--- src/rtl/bsg_mem_1rw_sync_mask_write_bit_seg_pkg.sv ---
// Shared helpers for the segmented bit-masked single-port memory.
package bsg_mem_1rw_sync_mask_write_bit_seg_pkg;

    // Address width that stays at least 1 bit wide, even for a single-entry array.
    function automatic int safe_clog2(input int n);
        return (n <= 1) ? 1 : $clog2(n);
    endfunction

endpackage

--- src/rtl/bsg_mem_1rw_sync_mask_write_bit_seg_bank.sv ---
// Single-port synchronous memory with per-bit write mask.
// Used as the wide backing array of the segmented memory. The read data
// register only changes on a read, so it already holds the last read value.
// latch_last_read_p is kept so this module can be swapped for the library bank.
module bsg_mem_1rw_sync_mask_write_bit
    import bsg_mem_1rw_sync_mask_write_bit_seg_pkg::*;
#(
    parameter int width_p           = 32,
    parameter int els_p             = 16,
    parameter int latch_last_read_p = 0,
    localparam int lg_els_lp        = safe_clog2(els_p)
) (
    input  logic                 clk_i,
    input  logic                 reset_i,
    input  logic [width_p-1:0]   data_i,
    input  logic [lg_els_lp-1:0] addr_i,
    input  logic                 v_i,
    input  logic [width_p-1:0]   w_mask_i,
    input  logic                 w_i,
    output logic [width_p-1:0]   data_o
);

    logic [width_p-1:0] mem_r [els_p];
    logic [width_p-1:0] data_r;
    logic               addr_ok;

    // Writes to out-of-range addresses are dropped; reads return 0.
    assign addr_ok = (int'(addr_i) < els_p);

    // Array update: the contents are never reset, and an access made
    // while reset is asserted is dropped.
    always_ff @(posedge clk_i) begin
        if (!reset_i && v_i && w_i && addr_ok)
            mem_r[addr_i] <= (data_i & w_mask_i) | (mem_r[addr_i] & ~w_mask_i);
    end

    // Read register: whole-row read, visible one cycle after the request.
    always_ff @(posedge clk_i) begin
        if (!reset_i && v_i && !w_i)
            data_r <= addr_ok ? mem_r[addr_i] : '0;
    end

    assign data_o = data_r;

endmodule

--- src/rtl/bsg_mem_1rw_sync_mask_write_bit_seg.sv ---
// Segmented single-port synchronous memory with bit-masked writes.
// The row is split into num_segments_p equal segments, each with its own
// valid strobe; address and read/write select are shared. Behaves like
// num_segments_p independent banks but uses one wide backing array.
module bsg_mem_1rw_sync_mask_write_bit_seg
    import bsg_mem_1rw_sync_mask_write_bit_seg_pkg::*;
#(
    parameter int width_p           = 32,
    parameter int els_p             = 16,
    parameter int num_segments_p    = 4,
    parameter int latch_last_read_p = 0,
    localparam int lg_els_lp        = safe_clog2(els_p)
) (
    input  logic                      clk_i,
    input  logic                      reset_i,
    input  logic [num_segments_p-1:0] v_i,
    input  logic                      w_i,
    input  logic [lg_els_lp-1:0]      addr_i,
    input  logic [width_p-1:0]        data_i,
    input  logic [width_p-1:0]        w_mask_i,
    output logic [width_p-1:0]        data_o
);

    localparam int seg_w_lp = width_p / num_segments_p;

    if (width_p % num_segments_p != 0) begin : g_bad_width
        $error("width_p (%0d) must be divisible by num_segments_p (%0d)", width_p, num_segments_p);
    end

    logic [width_p-1:0]                      bank_mask;
    logic [width_p-1:0]                      bank_data;
    logic [num_segments_p-1:0][seg_w_lp-1:0] bank_seg;
    logic [num_segments_p-1:0][seg_w_lp-1:0] data_seg;
    logic [num_segments_p-1:0]               rd_v_r;

    // Unselected segments get a zero mask so they are never written.
    for (genvar i = 0; i < num_segments_p; i++) begin : g_mask
        assign bank_mask[i*seg_w_lp +: seg_w_lp] =
            w_mask_i[i*seg_w_lp +: seg_w_lp] & {seg_w_lp{v_i[i]}};
    end

    bsg_mem_1rw_sync_mask_write_bit #(
        .width_p           (width_p),
        .els_p             (els_p),
        .latch_last_read_p (0)
    ) bank (
        .clk_i    (clk_i),
        .reset_i  (reset_i),
        .data_i   (data_i),
        .addr_i   (addr_i),
        .v_i      (|v_i),
        .w_mask_i (bank_mask),
        .w_i      (w_i),
        .data_o   (bank_data)
    );

    assign bank_seg = bank_data;

    // Per-segment read-valid: marks which segments of bank_data are fresh.
    always_ff @(posedge clk_i or posedge reset_i) begin
        if (reset_i) rd_v_r <= '0;
        else         rd_v_r <= v_i & {num_segments_p{~w_i}};
    end

    if (latch_last_read_p != 0) begin : g_latch
        for (genvar i = 0; i < num_segments_p; i++) begin : g_seg
            logic [seg_w_lp-1:0] latch_r;

            // Capture a segment's fresh read data; hold it through writes and idles.
            always_ff @(posedge clk_i or posedge reset_i) begin
                if (reset_i)        latch_r <= '0;
                else if (rd_v_r[i]) latch_r <= bank_seg[i];
            end

            assign data_seg[i] = rd_v_r[i] ? bank_seg[i] : latch_r;
        end
    end else begin : g_nolatch
        // Segments that were not just read are undefined to the consumer;
        // drive them to 0 so stale rows do not leak out.
        for (genvar i = 0; i < num_segments_p; i++) begin : g_seg
            assign data_seg[i] = rd_v_r[i] ? bank_seg[i] : '0;
        end
    end

    assign data_o = data_seg;

endmodule

--- config.mk ---
export PLATFORM = asap7
export DESIGN_NAME = bsg_mem_1rw_sync_mask_write_bit_seg
export DESIGN_NICKNAME = d
export VERILOG_FILES = /design/src/rtl/bsg_mem_1rw_sync_mask_write_bit_seg_pkg.sv /design/src/rtl/bsg_mem_1rw_sync_mask_write_bit_seg_bank.sv /design/src/rtl/bsg_mem_1rw_sync_mask_write_bit_seg.sv
export SDC_FILE = /design/constraint.sdc
export NUM_CORES = 1
export LEC_CHECK = 0
export BUFFER_PORTS_ARGS = -buffer_cell BUFx4_ASAP7_75t_R
export CAP_MARGIN = 20
export CELL_PAD_IN_SITES_DETAIL_PLACEMENT = 1
export CELL_PAD_IN_SITES_GLOBAL_PLACEMENT = 1
export CORE_MARGIN = 2
export CORE_UTILIZATION = 54
export CORNER = BC
export DETAILED_ROUTE_END_ITERATION = 6
export PLACE_DENSITY_LB_ADDON = 0.15
export SLEW_MARGIN = 15
export SYNTH_ARGS = -nofsm -noshare
export SYNTH_HDL_FRONTEND = slang
export SYNTH_SLANG_ARGS = --single-unit
--- constraint.sdc ---
# times in ps, capacitances in fF
create_clock -name clk_i -period 312 [get_ports clk_i]
set_clock_uncertainty 5 [all_clocks]
set_input_delay 0 -clock clk_i [delete_from_list [all_inputs] [get_ports clk_i]]
set_output_delay 0 -clock clk_i [all_outputs]
set_load 1 [all_outputs]
# Word-level counts from Yosys, hierarchy flattened
# Memory sizes are Yosys's and may differ from the RTL's.
# Index checks and enable logic that the tools add are counted.
[totals] reg_bits=36 ram_bits=512 in_bits=75 out_inout_bits=32 elab_cells=25 memories=1
[op_classes] mux=6 n_bitwise=10 n_reduce_logical=6
[memory_table] name="bank.mem_r" words=16 width=32 read_ports=1 rd_clocked_by_memory_dff=0 wr=1 line_no="bsg_mem_1rw_sync_mask_write_bit_seg_bank.sv:23" rtl="logic [width_p-1:0] mem_r [els_p];"
[op_table] op="bitwise AND 32 bit" count=2
[op_table] op="bitwise AND 8 bit" count=4
[op_table] op="two-way mux 8 bit" count=4
[op_table] op="NOT 32 bit" count=1
[op_table] op="OR 32 bit" count=1
[op_table] op="bitwise AND 4 bit" count=1
[op_table] op="OR reduction 4 bit" count=1
[op_table] op="logical AND 1 bit" count=3
[op_table] op="zero test 1 bit" count=2
[op_table] op="two-way mux 1 bit" count=2
[op_table] op="NOT 1 bit" count=1

# Longest topological paths before layout
[depth] word_depth=5 ltp_mapped=9 depth_no_buf=5

# Hierarchy
# From an unflattened synthesis, not the netlist that was laid out.
[hier_totals] cells_unflattened=3420 area_unflattened_um2=416.915
[by_module_without_submodules] module="bsg_mem_1rw_sync_mask_write_bit" instances=1 cells_each=3336 area_each_um2=408.634
[by_module_without_submodules] module="bsg_mem_1rw_sync_mask_write_bit_seg" instances=1 cells_each=84 area_each_um2=8.281

# Least setup slack after synthesis
# Ideal clock, no wire load.
[synth_timing] kind="input to register" start="input port v_i[2]" end="memory bank.mem_r[13][21]" setup_time_ps=15.0 arrival_ps=167.2 path_slack_ps=124.8 path_stages=8 path_cell_list="BUFx3 -> OR4x2 -> AND5x2 -> AND3x1 -> BUFx6f -> BUFx3 -> NOR2x1 -> AO21x2"
[synth_between] elab_chain_len=5 elab_cells_between_ends=10 cone_classes="mux (2); bitwise (5); reduce/logical (3)"
[synth_rtl] element="from (decl)" line_no="bsg_mem_1rw_sync_mask_write_bit_seg.sv:16" rtl="input logic [num_segments_p-1:0] v_i,"
[synth_rtl] element="OR reduction 4 bit" line_no="bsg_mem_1rw_sync_mask_write_bit_seg.sv:51" rtl=".v_i (|v_i),"
[synth_rtl] element="logical AND 1 bit (2 in a row)" line_no="bsg_mem_1rw_sync_mask_write_bit_seg_bank.sv:33" rtl="if (!reset_i && v_i && w_i && addr_ok)"
[synth_rtl] element="two-way mux 1 bit" line_no="bsg_mem_1rw_sync_mask_write_bit_seg_bank.sv:33"
[synth_rtl] element="two-way mux 1 bit (implied by the code)" line_no="bsg_mem_1rw_sync_mask_write_bit_seg_bank.sv:34" rtl="mem_r[addr_i] <= (data_i & w_mask_i) | (mem_r[addr_i] & ~w_mask_i);"
[synth_rtl] element="to (decl)" line_no="bsg_mem_1rw_sync_mask_write_bit_seg_bank.sv:23"
# Several ways; a longest one is shown, not always the timed one.

# Worst setup path in the final report
[layout_timing] start="input port reset_i" end="memory bank.mem_r[11][19]"
[layout_between] elab_chain_len=5
[layout_rtl] element="from (decl)" line_no="bsg_mem_1rw_sync_mask_write_bit_seg.sv:15" rtl="input logic reset_i,"
[layout_rtl] element="zero test 1 bit" line_no="bsg_mem_1rw_sync_mask_write_bit_seg_bank.sv:33"
[layout_rtl] element="logical AND 1 bit (2 in a row)" line_no="bsg_mem_1rw_sync_mask_write_bit_seg_bank.sv:33"
[layout_rtl] element="two-way mux 1 bit" line_no="bsg_mem_1rw_sync_mask_write_bit_seg_bank.sv:33"
[layout_rtl] element="two-way mux 1 bit (implied by the code)" line_no="bsg_mem_1rw_sync_mask_write_bit_seg_bank.sv:34"
# Every way passes these cells.

==> results.json <==
{
  "vias_per_cell": 8.39,
  "synth_xor_area_share_pct": 0,
  "cpPeakStageDelay_ps": 57,
  "syn_area_um2": 415,
  "async_flop_share_pct": 0.730,
  "wl_m4_mm": 1.30,
  "grt_usage_pct": 13.2,
  "worst_path_most_repeated_cell": "BUFx2",
  "fin_crit_ps": 231,
  "hp-class": "in -> reg",
  "wl_m2_mm": 4.24,
  "drt_iter0_markers": 759,
  "ir_drop_mv": 9.50,
  "finalSetupViolCount": 0,
  "hold_slack_ps": 5.35,
  "ys_seq_area_share_pct": 38.6,
  "cap_violations": 0,
  "ctsHtreeMaxLevel": 1,
  "grt_pass1_vias": 29700,
  "cp_slowest_cell": "AND5x2",
  "die_w_um": 31.7,
  "grt_pass1_wl_mm": 17.0,
  "wl_m3_mm": 5.77,
  "via_count": 32100,
  "leakagePower_nw": 274,
  "n_antenna_cell": 0,
  "dp_hpwl_mm": 7.11,
  "cts_buffers": 30,
  "synth_area_per_cell_um2": 0.122,
  "worstHoldPathCells": 6,
  "rr_worst_depth": 7,
  "maxSlewHeadroom_pct": 50.1,
  "synth_warnings": 1,
  "mostFrequentLayoutCell": "DFFHQNx1",
  "r2r_slack_ps": 98,
  "crit_start": "reset_i",
  "io_buffers": 106,
  "fmax_mhz": 4330,
  "area_delta_synth_final_pct": 7.67,
  "die_area_um2": 1010,
  "timing.final.crit_share_pct": 74.1,
  "die_h_um": 31.7,
  "wl_per_cell_um": 3.00,
  "worst-path-max-fanout": 37,
  "crit_buf_inv": 9,
  "hold_start": "w_mask_i[15]",
  "critPathArrivalTime_ps": 294,
  "critPathRequiredTime_ps": 375,
  "status": "completed",
  "grt_max_degree": 65,
  "yosys_register_bits": 548,
  "rows": 102,
  "synth_flop_cell": "DFFHQNx1",
  "drc_errors": 0,
  "critPathKind": "in -> reg",
  "synth_comb_area_leader": "compound AO/OA/AOI/OAI gates",
  "cts_tree": "built",
  "critPathTopFamily": "buffers and inverters",
  "crit_chain": "BUFx2, BUFx2, BUFx2, BUFx4, BUFx2, BUFx2, INVx1, AND5x2, AND2x4, BUFx6f, AND3x1, AO21x1, BUFx2",
  "slew_violations": 0,
  "first_pass_iters": 6,
  "yosys.area_share.simple_pct": 25.6,
  "ant_nets": 0,
  "tns_ps": 0,
  "clk_pin_slew_ps": 16,
  "synth_compound_area_share_pct": 27.0,
  "finalHoldViolCount": 0,
  "grt_remaining_overflow": 0,
  "final_util_pct": 58.6,
  "synth_cell_type_count": 26,
  "worst_setup_path_end_kind": "flop",
  "syn_inst": 3398,
  "final_cell_mix": "DFFHQNx1 (544), AO21x1 (487), NAND2x1 (358), NOR2x1 (353), INVx1 (297)",
  "drive_above_1_share_pct": 31.0,
  "io_pins": 107,
  "initial_core_util_pct": 54.5,
  "synthAdderAreaFrac_pct": 0,
  "core_um2": 761,
  "cts-root-buf": "BUFx8",
  "rsz0062_at_grt": "no",
  "clockBufferDepth": 3,
  "hold_end": "bank.mem_r[9][15]",
  "fin_nets": 3622,
  "cts_num_sinks": 548,
  "clk_latency_ps": 81,
  "worstReg2RegEnd": "bank.mem_r[9][10]",
  "r2r-start": "bank.mem_r[7][10]",
  "worst_pin_slew_ps": 160,
  "gp_congestion": 0.564,
  "startpoint_type": "primary input",
  "power_density_nw_per_um2": 19400,
  "cts_setup_buffers": 0,
  "wirelength_mm": 11.5
}
[power breakdown]
part / total [mW] / internal (mW) / switching (mW) / leakage, nW
Sequential: 4.13 / 3.69 / 0.439 / 79.2
Clock: 2.12 / 1.14 / 0.983 / 12.7
Combinational: 2.41 / 1.39 / 1.03 / 182
[metrics by stage]
step | cell area [um^2] | setup WS, ps | cells | power, mW
after CTS | 447 | 83.4 | 3827 | 8.65
after detailed placement | 419 | 49.7 | 3570 | 6.51
after floorplan | 415 | 125 | 3401 | 6.24
after global routing | 447 | 78.7 | 3827 | 8.87
final | 447 | 80.9 | 3827 | 8.66
after global placement | 419 | 54.7 | 3570 | 6.46
[cells in the mapped netlist (2+ instances only)]
cell         instances  area, um^2
INVx1              297        13.0
OR4x1               64        6.53
AND2x2              40        3.50
OR3x1               65        5.69
BUFx3               59        5.16
BUFx2              177        12.9
AND5x2               4        1.17
OA33x2              32        4.67
BUFx4f              14        1.63
AND2x4               5       0.729
BUFx6f              24        3.50
NAND2x2              4       0.583
OA21x2             288        29.4
OA211x2            192        22.4
INVx2                2       0.117
NAND2x1            358        31.3
DFFHQNx1           544         159
DFFASRHQNx1          4        1.52
AO21x2              57        5.82
AO21x1             487        42.6
NOR2x1             354        31.0
AND3x1             292        25.5
OA31x2              32        7.00
[timing repair]
action / in CTS / in global routing
resized for setup: 0 / 0
setup endpoints to repair: 0 / 0
hold buffers: 201 / 0
endpoints found under the hold margin: 550 / 0
[sequential cells by signal, summed over array words and instances, names as in the netlist]
signal	count
rd_v_r	4
bank.data_o	32
bank.mem_r	512
[tightest hold or removal path: stages]
cell and delay, ps:
BUFx2 10, BUFx4 18, INVx1 6, OA33x2 14
BUFx2 25, AO21x1 16
[kinds of logic (layout without fill, tap and decap cells)]
logic type	after synthesis	after routing
AO/OA/AOI/OAI	1088	1088
buffers and inverters	574	744
flip-flops	548	548
other	1	4
AND/OR/NAND/NOR	1187	1187
[metal layers]
layer | global-route usage [%] | share of wire (%)
M2 | 31.4 | 37
M3 | 28.6 | 50
M4 | 2.21 | 11
M5 | 1.43 | 1.5
M6 | 0 | 0
M7 | 0 | 0
[worst max path at each step]
stage                              end  slack, ps  cells after the start
global route        bank.mem_r[11][15]         79                     13
global placement      bank.mem_r[1][4]         55                      6
finish              bank.mem_r[11][19]         81                     13
floorplan           bank.mem_r[13][21]        125                      8
CTS                         data_o[21]         83                      2
detailed placement   bank.mem_r[1][11]         50                      6
[layout make-up]
| type | instances | area [um^2] |
|---|---|---|
| clock buffer | 50 | 12.6 |
| clock inverter | 6 | 0.773 |
| fill | 5583 | 315 |
| inverter | 299 | 13.1 |
| multi-input combinational | 2275 | 218 |
| sequential | 548 | 160 |
| tap | 256 | 7.46 |
| tie | 4 | 0.175 |
| timing repair buffer | 389 | 34.2 |
No activity file was read; power rests on OpenSTA's default activity.
